===== src/rtl/quad_step_decoder.sv =====
// Quadrature A/B front end: two-flop synchroniser, stability filter, Gray-code
// decoder and saturating position counter with step/direction/limit/error pulses.
module quad_step_decoder #(
  parameter int WIDTH      = 3,
  parameter int FILTER_LEN = 4   // legal range 1..15
) (
  input  logic             clk,
  input  logic             rst,
  input  logic             enable,
  input  logic             phase_a,
  input  logic             phase_b,
  output logic             step,
  output logic             up_down,
  output logic [WIDTH-1:0] count,
  output logic             limit,
  output logic             error
);

  typedef enum logic {
    ST_INIT,
    ST_TRACK
  } state_t;

  localparam logic [3:0]       FLT_LAST  = 4'(FILTER_LEN - 1);
  localparam logic [WIDTH-1:0] COUNT_MAX = '1;
  localparam logic [WIDTH-1:0] COUNT_ONE = WIDTH'(1);

  state_t     state, state_nxt;
  logic [1:0] sync_meta, sync, sync_prev;
  logic [1:0] filtered, filtered_nxt;
  logic [3:0] flt_cnt, flt_cnt_nxt;
  logic       stable;

  // Decoded result of an accept, presented to the output stage one edge later.
  logic       evt_valid, evt_valid_nxt;
  logic       evt_up, evt_up_nxt;
  logic       evt_illegal, evt_illegal_nxt;

  // Forward Gray sequence: 00 -> 01 -> 11 -> 10 -> 00.
  function automatic logic [1:0] gray_fwd(input logic [1:0] v);
    case (v)
      2'b00:   return 2'b01;
      2'b01:   return 2'b11;
      2'b11:   return 2'b10;
      default: return 2'b00;
    endcase
  endfunction

  // NOTE: this reset is synchronous, so it appears only inside the clocked
  // branch and rst must be held across at least one rising edge.
  always_ff @(posedge clk) begin
    if (rst) begin
      sync_meta <= '0;
      sync      <= '0;
      sync_prev <= '0;
    end else begin
      // NOTE: non-blocking assignments make this a true three-stage shift;
      // blocking ones would collapse it into a single flop.
      sync_meta <= {phase_a, phase_b};
      sync      <= sync_meta;
      sync_prev <= sync;
    end
  end

  assign stable = (sync == sync_prev);

  always_ff @(posedge clk) begin
    if (rst) begin
      state       <= ST_INIT;
      filtered    <= '0;
      flt_cnt     <= '0;
      evt_valid   <= 1'b0;
      evt_up      <= 1'b0;
      evt_illegal <= 1'b0;
    end else begin
      state       <= state_nxt;
      filtered    <= filtered_nxt;
      flt_cnt     <= flt_cnt_nxt;
      evt_valid   <= evt_valid_nxt;
      evt_up      <= evt_up_nxt;
      evt_illegal <= evt_illegal_nxt;
    end
  end

  always_comb begin
    // NOTE: every output of this block is defaulted first so that no path
    // through the case statement can infer a latch.
    state_nxt       = state;
    filtered_nxt    = filtered;
    flt_cnt_nxt     = flt_cnt;
    evt_valid_nxt   = 1'b0;
    evt_up_nxt      = 1'b0;
    evt_illegal_nxt = 1'b0;

    case (state)
      ST_INIT: begin
        // Adopt whatever the encoder sits at once it has settled; no event.
        if (!stable) begin
          flt_cnt_nxt = '0;
        end else if (flt_cnt == FLT_LAST) begin
          filtered_nxt = sync;
          flt_cnt_nxt  = '0;
          state_nxt    = ST_TRACK;
        end else begin
          flt_cnt_nxt = flt_cnt + 4'd1;
        end
      end

      default: begin
        if (!stable || sync == filtered) begin
          flt_cnt_nxt = '0;
        end else if (flt_cnt == FLT_LAST) begin
          // Candidate accepted: filtered always follows, even when illegal.
          filtered_nxt    = sync;
          flt_cnt_nxt     = '0;
          evt_valid_nxt   = 1'b1;
          evt_illegal_nxt = ((sync ^ filtered) == 2'b11);
          evt_up_nxt      = (sync == gray_fwd(filtered));
        end else begin
          flt_cnt_nxt = flt_cnt + 4'd1;
        end
      end
    endcase
  end

  always_ff @(posedge clk) begin
    if (rst) begin
      step    <= 1'b0;
      up_down <= 1'b0;
      count   <= '0;
      limit   <= 1'b0;
      error   <= 1'b0;
    end else begin
      step  <= 1'b0;
      limit <= 1'b0;
      error <= 1'b0;
      // Events arriving while disabled are dropped, not deferred.
      if (evt_valid && enable) begin
        if (evt_illegal) begin
          error <= 1'b1;
        end else begin
          step    <= 1'b1;
          up_down <= evt_up;
          if (evt_up) begin
            if (count == COUNT_MAX) limit <= 1'b1;
            else                    count <= count + COUNT_ONE;
          end else begin
            if (count == '0) limit <= 1'b1;
            else             count <= count - COUNT_ONE;
          end
        end
      end
    end
  end

endmodule

===== config.mk =====
export PLATFORM = ihp-sg13g2
export DESIGN_NAME = quad_step_decoder
export DESIGN_NICKNAME = d
export VERILOG_FILES = /design/src/rtl/quad_step_decoder.sv
export SDC_FILE = /design/constraint.sdc
export NUM_CORES = 1
export LEC_CHECK = 0
export BUFFER_PORTS_ARGS = -buffer_cell sg13g2_buf_2
export CORE_AREA = 18 18 81 84
export CTS_CLUSTER_SIZE = 5
export DETAILED_ROUTE_END_ITERATION = 12
export DIE_AREA = 0 0 99 102
export GPL_ROUTABILITY_DRIVEN = 0
export HOLD_SLACK_MARGIN = 0.05
export PLACE_DENSITY = 0.74
export RECOVER_POWER = 25
export SLEW_MARGIN = 40
export SYNTH_ARGS = -nofsm -noshare
export SYNTH_HDL_FRONTEND = slang
export SYNTH_SLANG_ARGS = --single-unit

===== constraint.sdc =====
create_clock -name clk -period 2.6 [get_ports clk]
set_input_delay 0 -clock clk [delete_from_list [all_inputs] [get_ports clk]]
set_output_delay 0 -clock clk [all_outputs]
set_load 0.01 [all_outputs]

### After elaboration in Yosys (flattened, before gate mapping)

Index checks and enable logic that the tools add are counted.

| storage, ports and cells | value |
|---|---|
| flip-flop bits (word level) | 23 |
| input port bits | 5 |
| output and inout bits | 7 |
| logic and storage cells | 69 |

| cells by class | value |
|---|---|
| add/sub/neg operators | 3 |
| equality and inequality tests | 11 |
| muxes and demuxes | 23 |
| bitwise logic cells | 5 |
| reductions and logical operators | 13 |

Operators with widths:

| cell | number |
|---|---|
| 4-bit 2-to-1 mux | 4 |
| 2-bit 2-to-1 mux | 7 |
| 3-bit 2-to-1 mux | 3 |
| 1-bit 2-to-1 mux | 8 |
| 2-bit == test | 3 |
| 2-bit != test (second input constant) | 3 |
| 2-bit one-hot mux with 3 select lines | 1 |
| 3-bit OR reduction | 2 |
| 4-bit by 1-bit adder with 4-bit output (second input constant) | 1 |
| 2-bit == test (second input constant) | 2 |
| 4-bit by 2-bit == test with 1-bit output (second input constant) | 1 |
| 1-bit NOT | 4 |
| 2-bit AND reduction | 2 |
| 4-bit AND reduction | 1 |
| 4-bit OR reduction | 1 |
| 3-bit by 1-bit adder with 3-bit output (second input constant) | 1 |
| 3-bit == test (second input constant) | 1 |
| 3-bit logical NOT | 1 |
| 3-bit by 1-bit subtractor with 3-bit output (second input constant) | 1 |
| 2-bit by 1-bit == test with 1-bit output (second input constant) | 1 |
| 2-bit logical NOT | 1 |
| 2-bit nonzero test | 1 |
| 2-bit OR reduction | 1 |
| 2-bit XOR | 1 |
| other kinds (3) | 3 |

### Depth between registers and ports, before layout

Gate-level depths: netlist of the first run.

| depth | value |
|---|---|
| depth in word-level cells | 6 |
| gate-level depth with buffers | 5 |
| mapped depth without buffers | 4 |

### Worst setup path after synthesis of the first run

Ideal clock, no wire load.

| path | value |
|---|---|
| kind | reg2reg |
| start | register sync[1] |
| end | register evt_up |
| setup time | 131 ps |
| data arrival time | 858 ps |
| data required time | 2469 ps |
| path slack | 1611 ps |
| cell stages (with the launch flop) | 5 |
| path buffers | 0 |
| clock period less this slack | 989 ps |
| cells stage by stage | dfrbpq_1 > xor2_1 > nor4_2 > nand4_1 > nor3_1 |

| between the ends | value |
|---|---|
| cells in the longest elaborated chain, start to end | 4 |
| elaborated cells between the ends (all ways) | 6 |
| those cells by class | eq/ne (3); reduce/logical (3) |

RTL lines:

| what | RTL line | source |
|---|---|---|
| start, declared | 29 | `logic [1:0] sync_meta, sync, sync_prev;` |
| start signal, assigned | 60 | `sync <= sync_meta;` |
| 2-bit == test | 65 | `assign stable = (sync == sync_prev);` |
| 1-bit logical NOT | 110 | `if (!stable \|\| sync == filtered) begin` |
| 1-bit logical OR | 110 |  |
| 4-bit OR reduction (no line) | n/a |  |
| end signal, assigned | 80 | `evt_up <= evt_up_nxt;` |
| end, declared | 36 | `logic evt_up, evt_up_nxt;` |

Several ways; a longest one is shown, not always the timed one.
A chain may end at the register's enable or synchronous reset.

### Final worst setup path of the first run

| path | value |
|---|---|
| start | register sync[0] |
| end | register evt_up |

The elaborated chain is that of the path after synthesis.

==> summary.md, run 1 <==
The flow ran to the end, and the final reports show no timing, DRC or antenna violations. The floorplan die width is 99 um, and the count of yosys warnings during synthesis is 1. The worst-case IR drop observed on VDD is 1.77 mV.

The worst path meets setup with 1.43 ns of slack. The logs give 0 for the number of antenna violations at the first check in global routing and 0 for the count of max-cap constraint violations. In the routed layout, each cell is associated on average with a via count of 4.99. The first detailed-routing pass ran for 4 iterations. Data required time at the worst endpoint: 2.65 ns. In this run the cell area of the synthesized design comes to 1840 um^2.

Averaged over all synthesized cells, the footprint is 19.2 um^2. For the final hold violation count, the log shows 0. The slew at the pin with the worst max-slew slack was 0.242 ns. For this run the aggregate overflow at the end of global routing stands at 0. In this run the worst path has a maximum fanout of 5. The detailed placement HPWL came out at 1.88 mm.

The final max-slew violation count was 0; the worst setup skew after layout was 0.00643 ns. The tools report the H-tree depth as 2. Setup repair after global routing left no endpoint under its margin. TritonCTS built the clock tree.

The relative max-transition margin is 0.903, and the final-layout fill cell count is 228. The first global-routing pass estimated 4.21 mm of wire. In this run the worst hold path is classified as reg -> reg. The run gives 2100 um^2 as the total placed instance area. In this run the vertical extent of the chip is 102 um. The number of global-route vias before repair is 724, and the arrival time of data at the critical path endpoint is 1.22 ns. Summed over all nets, wire length on Metal4 after detailed routing comes to 25 um. Setup violations remaining at the end of the flow were counted as 0. The final critical-path share of the clock period is 0.449, and the power density over the cells is 278 nW/um^2. Entering global routing, the biggest net connects 9 pins. The largest total area in the synthesized netlist belongs to sg13g2_dfrbpq_1. The sequential group share of total power is 0.788, and the maximum buffer depth of the clock tree is 2.

The switching power of the nets is 0.0000842 W. The initial detailed-routing violation count came out at 83. The class of the most critical setup path was reg -> reg. Detailed routing placed a total of 1.01 mm of wire on Metal3. The worst slack after detailed placement was 1.45 ns; the number of cells on the worst reg-to-reg path was 4.

Number of synthesized register bits: 23. For the total routing usage reported by global routing, the log shows 0.0391. The tightest hold path in the finished design has a slack of 0.271 ns. The logs give 0.174 for the portion of total power attributed to the clock network and 1130 um^2 for the sequential cell area.

The sequential-to-total area share from yosys stat is 0.612. Critical path startpoint category: a register. Sort of element at the end of the critical path: a register. In the final timing run, aggregate negative setup slack is 0 ns. The run gives 0 as the number of diodes added for antenna fixing. The worst hold path begins at sync_meta[1]. The fraction of power spent switching nets came out at 0.136. For this design the top-level I/O count stands at 12. From synthesis to final layout, the design area changed by 20.7%. The starting utilization of the core area is 0.459. Number of instances in the synthesized netlist: 96. The number of setup buffers added after CTS is 0. Based on the critical path, the design can be clocked at up to 857 MHz.

For this floorplan the total number of well-tap instances is 0. The placeable core area came out at 4010 um^2. In this run the static leakage power is 118 nW. The fraction of final layout cells with drive strength greater than 1 was 0.0857; the die area was 10100 um^2.

Sorting the synthesized cells by area gives the leading types as sg13g2_dfrbpq_1 61%, sg13g2_nor2b_1 3.5%, sg13g2_xnor2_1 3.2%. The internal power component was 0.000534 W; the share of power burned in combinational logic was 0.038. The number of max-fanout violations in the final report was 0. The worst register-to-register path ends at evt_up.

For this block, the routed nets add up to 2.49 mm of wire. In this run the remaining antenna-violating nets after routing total 0. For flop-to-flop paths, the worst setup slack is 1.43 ns. The tree is rooted in a sg13g2_buf_2.

The count of buffers added on input and output ports is 11. For this run, design rule violations remaining after detail routing come to 0. Clock-pin slew was measured on the worst setup and hold paths at 0.06 ns.

After routing the design area is 2220 um^2. The clock net sink count was 23; the total number of nets in the final design was 146. Detailed routing inserted a total of 699 vias.

Depth of the worst hold-timing path: 1. The worst register-to-register path begins at sync[0]. Dividing the detail-routed wire length by the instance count gives 17.8 um.

The total number of placement rows is 17, and the number of library cell types mapped by synthesis is 24. The multi-input combinational cells in the finished layout cover a total of 648 um^2. The CTS buffer count was 5; the final critical-path required period was 1.17 ns. The worst hold path terminates at sync[1].

For the post-route Metal2 wirelength, the log shows 1.46 mm. The tools report the clock latency at the later pin of the worst-skew pair as 0.20 ns. The share of the synthesized area in the top cell type works out to 0.612.
cell usage after synthesis:
cell	number
sg13g2_dfrbpq_1	23
sg13g2_inv_1	8
sg13g2_nor2_1	7
sg13g2_nor2b_1	7
sg13g2_a21oi_1	6
sg13g2_nor3_1	6
sg13g2_o21ai_1	6
sg13g2_and2_1	5
sg13g2_xnor2_1	4
sg13g2_xor2_1	4
sg13g2_mux2_1	3
sg13g2_nand2_1	3
sg13g2_buf_1	2
sg13g2_or2_1	2
sg13g2_a22oi_1	1
sg13g2_and4_1	1
sg13g2_nand2_2	1
sg13g2_nand3_1	1
sg13g2_nand3b_1	1
sg13g2_nand4_1	1
sg13g2_nor4_1	1
sg13g2_nor4_2	1
sg13g2_or3_1	1
sg13g2_tiehi	1
flip-flops by register name, indices dropped and copies added, names as in the netlist:
signal	count
error	1
step	1
state	1
limit	1
evt_valid	1
sync	2
flt_cnt	4
sync_prev	2
filtered	2
sync_meta	2
up_down	1
count	3
evt_up	1
evt_illegal	1
worst max path at each step:
stage          startpoint  endpoint  slack, ns
2_1_floorplan     sync[1]    evt_up       1.61
3_3_place_gp      sync[1]    evt_up       1.56
3_5_place_dp      sync[0]    evt_up       1.45
4_1_cts           sync[0]    evt_up       1.43
5_1_grt           sync[0]    evt_up       1.35
6_report          sync[0]    evt_up       1.43
per-stage QoR:
step | util | instances | total power (W)
finish | 0.554 | 140 | 0.000618
global route | 0.554 | 140 | 0.000638
global placement | 0.524 | 129 | 0.000514
floorplan | - | 118 | 0.000509
CTS | 0.557 | 140 | 0.000623
detailed placement | 0.524 | 129 | 0.000514
per-layer routing:
layer / vias to the layer above / global-route usage / share of wire
Metal1: 399 / - / -
Metal2: 289 / 0.101 / 0.59
Metal3: 11 / 0.0595 / 0.40
Metal4: 0 / 0 / 0.010
Metal5: - / 0 / 0
layout make-up:
class,instances,share of cell area
repair buffers,18,0.0833
tie cells,23,0.0752
inverters,8,0.0196
flip-flops and latches,23,0.507
multi-input cells,62,0.292
clock buffers,5,0.0204
clock inverters,1,0.00245
power groups by stage:
stage	sequential (W)	combinational [W]	clock [W]
finish	0.000487	0.0000236	0.000108
global route	0.000486	0.0000267	0.000125
CTS	0.000487	0.0000233	0.000113
detailed placement	0.000496	0.0000184	0
global placement	0.000495	0.0000183	0
floorplan	0.000495	0.0000139	0
repair_timing:
| action | in CTS | in global routing |
|---|---|---|
| resized for setup | 0 | 0 |
| endpoints found under the setup margin | 0 | 0 |
| hold buffers | 5 | 0 |
| hold endpoints to repair | 7 | 0 |
critical path, stage by stage (launching register included):
cell and delay, ns:
sg13g2_dfrbpq_1 0.25, sg13g2_xor2_1 0.13, sg13g2_nor4_2 0.26, sg13g2_nand4_1 0.23, sg13g2_nor3_1 0.15
kinds of logic after synthesis:
group / after synthesis / synth area share
compound gates: 13 / 0.0651
xor+xnor: 8 / 0.0631
buf+inv: 10 / 0.0316
flops: 23 / 0.612
mux: 3 / 0.0296
other cells: 1 / 0.00394
simple gates: 38 / 0.194
cells in the final DEF (no fill, tap or decap), types with 2 or more instances in the layout:
master and count:
sg13g2_dlygate4sd3_1 5, sg13g2_a21oi_1 6, sg13g2_nor3_1 6, sg13g2_nor2b_1 7
sg13g2_o21ai_1 6, sg13g2_dfrbpq_1 23, sg13g2_nand2_1 3, sg13g2_xnor2_1 4
sg13g2_buf_2 10, sg13g2_nor2_1 7, sg13g2_inv_1 9, sg13g2_tiehi 23
sg13g2_buf_1 8, sg13g2_mux2_1 3, sg13g2_xor2_1 4, sg13g2_or2_1 2
sg13g2_and2_1 5
No activity file was read; power rests on OpenSTA's default activity.
==> inputs of run 2 (changes only) <==
--- a/config.mk
+++ b/config.mk
@@ -5,6 +5,7 @@
 export SDC_FILE = /design/constraint.sdc
 export NUM_CORES = 1
 export LEC_CHECK = 0
+export ABC_AREA = 1
 export BUFFER_PORTS_ARGS = -buffer_cell sg13g2_buf_2
 export CORE_AREA = 18 18 81 84
 export CTS_CLUSTER_SIZE = 5
@@ -12,7 +13,7 @@
 export DIE_AREA = 0 0 99 102
 export GPL_ROUTABILITY_DRIVEN = 0
 export HOLD_SLACK_MARGIN = 0.05
-export PLACE_DENSITY = 0.74
+export PLACE_DENSITY = 0.79
 export RECOVER_POWER = 25
 export SLEW_MARGIN = 40
 export SYNTH_ARGS = -nofsm -noshare
==> constraint.sdc (replaced) <==
create_clock -name clk -period 1 [get_ports clk]
set_input_delay 0 -clock clk [delete_from_list [all_inputs] [get_ports clk]]
set_output_delay 0 -clock clk [all_outputs]
set_load 0.01 [all_outputs]
==> summary.md, run 2 <==
Walking the worst path, the cells encountered are nand2_1 -> nor2_1 -> nor2b_2 -> nand2_2 -> nand2b_1 -> nor2b_1. The fraction of final layout cells with drive strength greater than 1 works out to 0.151 (+0.0652). The critical path is of the reg -> reg type.

The post-detailed-route via-to-cell ratio is 4.92 (-1.5%), and the Metal4 layer usage reported by global route is 0 (unchanged). The count of non-filler cells in the finished layout came out at 159 (+14%). The final-layout fill cell count came out at 239 (+4.8%). Count of buffering cells on the critical path with inverters included: 0 (unchanged). The power density over the cells is 707 nW/um^2 (+150%), and the number of max-fanout violations in the final report is 0 (unchanged). TritonCTS built the clock tree. For the top achievable clock speed, the log shows 1100 MHz (+28%). The count of TritonRoute iterations in the first routing pass was 4 (unchanged); the final critical-path share of the clock period was 0.911 (+0.462). The total number of placement rows is 17 (unchanged), and the tapcell count is 0 (unchanged). The tools report the post-CTS setup buffer count as 0 (unchanged). The mean routed wirelength per cell works out to 18.2 um (+2.0%).

The tools report the smallest setup slack after layout as 0.0889 ns (-1.34 ns). In this run the worst hold path is classified as reg -> reg. The run gives 2 (unchanged) as the H-tree depth. The number of global-route vias before repair is 806 (+11%).

The switching power of the nets was 0.000238 W (+180%). Top cell family by delay on the critical path: simple AND/OR/NAND/NOR gates. The overall routed net length is 2.89 mm (+16%), and the final hold violation count is 0 (unchanged). The number of instances in the synthesized netlist was 116 (+21%). The worst setup skew after layout is 0.00843 ns (+0.00200 ns), and the CTS buffer count is 5 (unchanged). The Metal2 layer usage reported by global route is 0.124 (+0.0226). The library cells used most frequently in the layout, excluding fill and tap cells, are 23 x sg13g2_tiehi, 19 x sg13g2_dfrbpq_1, 17 x sg13g2_nor2_1. The number of diodes added for antenna fixing was 0 (unchanged); the worst slack after detailed placement was 0.0929 ns (-1.36 ns).

The number of cells on the worst reg-to-reg path works out to 6 (+2). The run gives 110 nW (-7.1%) as the leakage dissipation. Depth of the worst hold-timing path: 1 (unchanged).

The remaining antenna violation count after routing is 0 (unchanged), and the clock net sink count is 23 (unchanged). The average cell area after synthesis was 16.7 um^2 (-13%). The port buffer count was 11 (unchanged). Final instance area: 2310 um^2 (+4.2%). The clock latency at the later pin of the worst-skew pair was 0.20 ns (about the same); the total routing usage reported by global routing was 0.0452 (+0.00605).

The final max-slew violation count was 0 (unchanged). The clock slew seen by the registers of the worst setup and hold paths works out to 0.07 ns (about the same). The layer flagged by global routing as most heavily used is Metal2. Setup repair after global routing left no endpoint under its margin. For the sequential group share of total power, the log shows 0.777 (-0.011). The count of yosys warnings during synthesis is 1 (unchanged). The endpoint identified for the worst register-to-register timing path is filtered[0]. The number of library cell types mapped by synthesis is 21 (-13%), and the share of the synthesized area in the top cell type is 0.581 (-0.0315). The biggest cell delay along the critical path was 0.22 ns (-0.04 ns); the global route total overflow was 0 (unchanged).

After synthesis, the cell types taking the most area are sg13g2_dfrbpq_1 58%, sg13g2_nor2_1 6.4%, sg13g2_nand2_1 5.6%. In the final layout, the registers with the most flip-flops are flt_cnt (4), count (3). The logs give 0.926 (+0.0227) for the relative max-transition margin and 0.577 (+0.0231) for the utilization after layout. Among all flip-flop cells after synthesis, the most frequent one is sg13g2_dfrbpq_1. The detailed placement HPWL is 2.21 mm (+17%), and the fraction of power spent switching nets is 0.145 (+0.00919). The tools report the start of the worst register-to-register path as flt_cnt[0]. Counting flops per register, the top entry is flt_cnt.

For the total placed instance area, the log shows 2200 um^2 (+4.7%). The worst setup path is captured at a register. The sequential-to-total area share from yosys stat is 0.581 (-0.0315). The tools report the worst voltage drop across the vdd grid as 4.45 mV (+150%). The data required time at the worst endpoint was 1.07 ns (-1.58 ns); the count of final setup violators was 0 (unchanged). Pin count of the biggest net entering global routing: 9 (unchanged). The layout overhead on the synthesized area was 19.3%; the flip-flop count of the largest register, all copies and words added was 4 (unchanged).

The internal power component is 0.00140 W (+160%). The first-pass GRT wire length was 4.83 mm (+15%); the slew at the pin with the worst max-slew slack was 0.185 ns (-0.0569 ns). The number of synthesized register bits works out to 23 (unchanged). The count of max-cap constraint violations came out at 0 (unchanged). The startpoint identified for the worst hold timing path is sync_meta[1]. The maximum buffer depth of the clock tree came out at 2 (unchanged).

CTS placed an instance of sg13g2_buf_2 at the clock tree root. The library cell used most frequently in the layout, excluding fill and tap cells, is sg13g2_tiehi. Global-route track usage on Metal3: 0.0632 (+0.00372). The arrival time of data at the critical path endpoint is 0.98 ns (-0.24 ns).

The cell count after placement is 149 (+16%). Critical path startpoint category: a register. The flow ran to the end, and the final reports show no timing, DRC or antenna violations. Summed over all instances, the cell type with the most area after synthesis is sg13g2_dfrbpq_1. The total number of nets in the final design was 165 (+13%); the floorplan die width was 99 um (unchanged). After synthesis, the most frequently instantiated cells are 23 x sg13g2_dfrbpq_1, 17 x sg13g2_nor2_1, 15 x sg13g2_nand2_1, 12 x sg13g2_inv_1, 8 x sg13g2_nor2b_1. The run gives 782 (+12%) as the number of vias after detailed routing.

The logs give 0.484 (+0.0249) for the starting utilization of the core area and 12 (unchanged) for the count of pins on the block boundary. The logs give 0 (unchanged) for the number of DRC violations after detailed routing and 10100 um^2 (unchanged) for the die area. The total negative setup slack came out at 0 ns (unchanged). The library cell with the highest instance count after synthesis is sg13g2_dfrbpq_1.

The standard cell with the maximum stage delay on the critical path is sg13g2_dfrbpq_2. The final critical-path required period is 0.911 ns (-0.256 ns). The run gives 4010 um^2 (unchanged) as the placeable core area. The post-synthesis cell area came out at 1940 um^2 (+5.4%). The maximum fanout along the worst path was 4 (-1). The worst reg-to-reg setup slack is 0.09 ns (-1.34 ns), and the number of antenna violations at the first check in global routing is 0 (unchanged). The die height works out to 102 um (unchanged).

The run gives 42 (-49%) as the initial detailed-routing violation count. End of the worst hold path: sync[1]. The logs give 0.045 (+0.007) for the share of power burned in combinational logic and 0.177 (+0.003) for the portion of total power attributed to the clock network.
-- run 2: power by group through the flow --
stage          Clock, W  Sequential (W)  Combinational (W)
2_1_floorplan         0         0.00129          0.0000484
3_3_place_gp          0         0.00129          0.0000597
3_5_place_dp          0         0.00129          0.0000618
4_1_cts        0.000304         0.00127          0.0000715
5_1_grt        0.000339         0.00127          0.0000837
6_report       0.000290         0.00127          0.0000737
-- run 2: worst max path at each step --
stage                  end  slack (ns)        from  cells after the start
2_1_floorplan     count[0]        0.21    count[0]                      7
3_3_place_gp   filtered[0]        0.13     sync[1]                      6
3_5_place_dp   filtered[0]        0.09  flt_cnt[0]                      6
4_1_cts        filtered[0]        0.05  flt_cnt[0]                      6
5_1_grt        evt_illegal       0.006  flt_cnt[0]                      5
6_report       filtered[0]        0.09  flt_cnt[0]                      6
-- run 2: worst reg2reg max path, stage by stage, from the launching register on --
cell             delay (ns)
sg13g2_dfrbpq_2        0.22
sg13g2_nand2_1         0.09
sg13g2_nor2_1          0.09
sg13g2_nor2b_2         0.17
sg13g2_nand2_2         0.08
sg13g2_nand2b_1        0.04
sg13g2_nor2b_1         0.10
-- run 2: per-stage QoR --
step / power [W] / hold slack [ns]
final: 0.00163 / 0.271
after global routing: 0.00169 / 0.283
after CTS: 0.00164 / 0.273
after detailed placement: 0.00135 / 0.159
after global placement: 0.00135 / 0.140
after floorplan: 0.00134 / 0.0896
-- run 2: routing by layer --
metal,part of all wire,vias to the layer above,routed length (um)
Metal1,-,444,-
Metal2,0.63,322,1820
Metal3,0.36,16,1030
Metal4,0.016,0,45
Metal5,0,-,0
-- run 2: area by class of cell --
class                           count  area, um^2  share of cell area
Timing Repair Buffer               16         161              0.0698
Sequential cell                    23        1130               0.490
Multi-Input combinational cell     76         709               0.307
Inverter                           15        90.7              0.0392
Clock buffer                        5        45.4              0.0196
Tie cell                           23         167              0.0722
Clock inverter                      1        5.44             0.00235
-- run 2: cells by family after synthesis --
logic type,after synthesis,share of synthesized area
other cells,1,0.00374
xor+xnor,8,0.0599
compound gates,7,0.0327
flops,23,0.581
simple gates,61,0.271
buf+inv,16,0.0514
-- run 2: timing repair --
item | CTS | global route
setup endpoints to repair | 0 | 4
hold buffers | 4 | 0
endpoints found under the hold margin | 3 | 0
resized for setup | 0 | 5
==> inputs of run 3 (changes only) <==
--- a/config.mk
+++ b/config.mk
@@ -6,7 +6,7 @@
 export NUM_CORES = 1
 export LEC_CHECK = 0
 export ABC_AREA = 1
-export BUFFER_PORTS_ARGS = -buffer_cell sg13g2_buf_2
+export BUFFER_PORTS_ARGS = -buffer_cell sg13g2_buf_4
 export CORE_AREA = 18 18 81 84
 export CTS_CLUSTER_SIZE = 5
 export DETAILED_ROUTE_END_ITERATION = 12
@@ -14,8 +14,9 @@
 export GPL_ROUTABILITY_DRIVEN = 0
 export HOLD_SLACK_MARGIN = 0.05
 export PLACE_DENSITY = 0.79
-export RECOVER_POWER = 25
+export RECOVER_POWER = 50
 export SLEW_MARGIN = 40
 export SYNTH_ARGS = -nofsm -noshare
 export SYNTH_HDL_FRONTEND = slang
 export SYNTH_SLANG_ARGS = --single-unit
+export TNS_END_PERCENT = 20
==> summary.md, run 3 (same netlist as run 2, synthesis figures left out) <==
The total negative setup slack is 0 ns (unchanged). Worst slack after detailed placement: 0.108 ns (+0.0154 ns). The logs give 4.31 mV (-3.3%) for the worst voltage drop across the vdd grid and 17 (unchanged) for the total number of placement rows. Initial detailed-routing violation count: 50 (+19%). The worst setup skew after layout is 0.00328 ns (-0.00515 ns). The maximum fanout along the worst path came out at 4 (unchanged). The run gives 0 (unchanged) as the final hold violation count.

Relative max-transition margin: 0.921 (-0.00481). For the count of final setup violators, the log shows 0 (unchanged). The die area is 10100 um^2 (unchanged). The starting utilization of the core area is 0.484 (unchanged).

The power density over the cells was 681 nW/um^2 (-3.7%); the final critical-path share of the clock period was 0.921 (+0.00987). The post-detailed-route via-to-cell ratio is 4.83 (-1.7%), and the pin count of the biggest net entering global routing is 9 (unchanged). The final-layout fill cell count came out at 215 (-10%). The run gives 0 (unchanged) as the count of max-cap constraint violations. TritonCTS built the clock tree.

The tools report the total routing usage reported by global routing as 0.0427 (-0.00250). The largest registers in the layout are flt_cnt (4), count (3). For the detailed placement HPWL, the log shows 2.10 mm (-4.6%). Number of antenna violations at the first check in global routing: 0 (unchanged). For the overall routed net length, the log shows 2.74 mm (-5.1%). The tools report the final worst hold slack as 0.270 ns (-0.00121 ns). Post-route Metal2 wirelength: 1.66 mm (-8.8%). The clock latency at the later pin of the worst-skew pair is 0.20 ns (about the same), and the fraction of final layout cells with drive strength greater than 1 is 0.105 (-0.0460). The die height was 102 um (unchanged); the placeable core area was 4010 um^2 (unchanged). The slew at the pin with the worst max-slew slack is 0.197 ns (+0.0121 ns), and the flip-flop count of the largest register, all copies and words added is 4 (unchanged). The depth of the worst hold-timing path was 1 (unchanged); the smallest setup slack after layout was 0.0791 ns (-0.00987 ns). Leakage dissipation: 111 nW (+0.91%). The flow ran to the end, and the final reports show no timing, DRC or antenna violations. Register containing the most flip-flops in the final layout: flt_cnt. The final critical-path required period works out to 0.921 ns (+0.00987 ns). Root buffer cell: sg13g2_buf_2.

The tapcell count was 0 (unchanged); the mean routed wirelength per cell was 16.9 um (-6.8%). The count of pins on the block boundary is 12 (unchanged), and the number of max-fanout violations in the final report is 0 (unchanged). CTS buffer count: 5 (unchanged).

The run gives 1090 MHz (-1.1%) as the top achievable clock speed. Number of DRC violations after detailed routing: 0 (unchanged). Setup repair after global routing left no endpoint under its margin. The logs give 0.98 ns (about the same) for the arrival time of data at the critical path endpoint and 168 (+1.8%) for the total number of nets in the final design. The data required time at the worst endpoint is 1.06 ns (about the same), and the number of cells on the worst reg-to-reg path is 5 (-1). For the first-pass GRT wire length, the log shows 4.51 mm (-6.6%). For the count of TritonRoute iterations in the first routing pass, the log shows 4 (unchanged). The tightest min-delay check is of the reg -> reg type. The critical path startpoint category was a register.

Routed wire length on Metal3: 1.06 mm (+3.0%). The number of vias after detailed routing was 783 (+0.13%); the number of global-route vias before repair was 779 (-3.3%). The Metal4 wirelength from detailed routing was 27 um (-40%).

The global route total overflow is 0 (unchanged), and the final max-slew violation count is 0 (unchanged). The clock slew seen by the registers of the worst setup and hold paths came out at 0.06 ns (about the same). The number of instances resized during post-cts repair was 0 (unchanged). The logs give 2 (unchanged) for the H-tree depth and 23 (unchanged) for the clock net sink count.

Port buffer count: 11 (unchanged). The sort of element at the end of the critical path is a register. The maximum buffer depth of the clock tree is 2 (unchanged), and the floorplan die width is 99 um (unchanged). The remaining antenna violation count after routing is 0 (unchanged). The number of diodes added for antenna fixing is 0 (unchanged). Relative to the synthesized area, the layout overhead comes to 23.7%. In the layout the commonest cells are 23 x sg13g2_dfrbpq_1, 23 x sg13g2_tiehi, 17 x sg13g2_nor2_1. The critical path in this run is classified as reg -> reg.
-- run 3: cell count changes in the layout (fill, tap and decap cells not counted) --
cell and delta:
sg13g2_dlygate4sd2_1 +6, sg13g2_buf_2 -5, sg13g2_dfrbpq_1 +4, sg13g2_dfrbpq_2 -4
sg13g2_buf_1 -3, sg13g2_buf_4 +3, sg13g2_dlygate4sd3_1 +2, sg13g2_nor2b_1 +1
sg13g2_nor2b_2 -1
-- run 3: metrics by stage --
| stage | std cells | power [W] | area, um^2 | utilization |
|---|---|---|---|---|
| floorplan | 138 | 0.00134 | 2100 | - |
| global placement | 149 | 0.00135 | 2260 | 0.563 |
| detailed placement | 149 | 0.00136 | 2260 | 0.563 |
| CTS | 161 | 0.00165 | 2410 | 0.600 |
| global route | 162 | 0.00169 | 2400 | 0.598 |
| finish | 162 | 0.00163 | 2400 | 0.598 |
-- run 3: final timing paths --
| check | from | to | slack, ns |
|---|---|---|---|
| worst max-delay path | sync[0] | evt_up | 0.08 |
| worst min-delay path | sync_meta[1] | sync[1] | 0.27 |
| worst max register to register | sync[0] | evt_up | 0.08 |
| worst min register to register | sync_meta[1] | sync[1] | 0.27 |
-- run 3: critical path: stages, from the launching register on --
cell             delay [ns]
sg13g2_dfrbpq_1        0.24
sg13g2_xnor2_1         0.14
sg13g2_nand2_1         0.09
sg13g2_nor2b_2         0.10
sg13g2_nand2_2         0.09
sg13g2_nor3_1          0.12
-- run 3: power breakdown --
group / switching (W) / total (W) / internal [W]
Combinational: 0.0000399 / 0.0000783 / 0.0000385
Sequential: 0.0000102 / 0.00127 / 0.00126
Clock: 0.000184 / 0.000287 / 0.000103
Total: 0.000234 / 0.00163 / 0.00140
-- run 3: metal layers --
| metal | share of wire | GRT usage |
|---|---|---|
| Metal2 | 0.60 | 0.114 |
| Metal3 | 0.39 | 0.0617 |
| Metal4 | 0.0098 | 0 |
| Metal5 | 0 | 0 |
-- run 3: timing repair --
| action | CTS | global route |
|---|---|---|
| setup endpoints to repair | 0 | 1 |
| endpoints found under the hold margin | 5 | 0 |
| setup buffers | 0 | 1 |
| hold buffers | 6 | 0 |
-- run 3: layout make-up --
type | count | area (um^2) | area share
clock buffers | 5 | 45.4 | 0.0189
inverters | 15 | 90.7 | 0.0378
clock inverters | 1 | 5.44 | 0.00227
tie cells | 23 | 167 | 0.0696
flip-flops and latches | 23 | 1130 | 0.470
repair buffers | 19 | 258 | 0.107
multi-input cells | 76 | 706 | 0.294
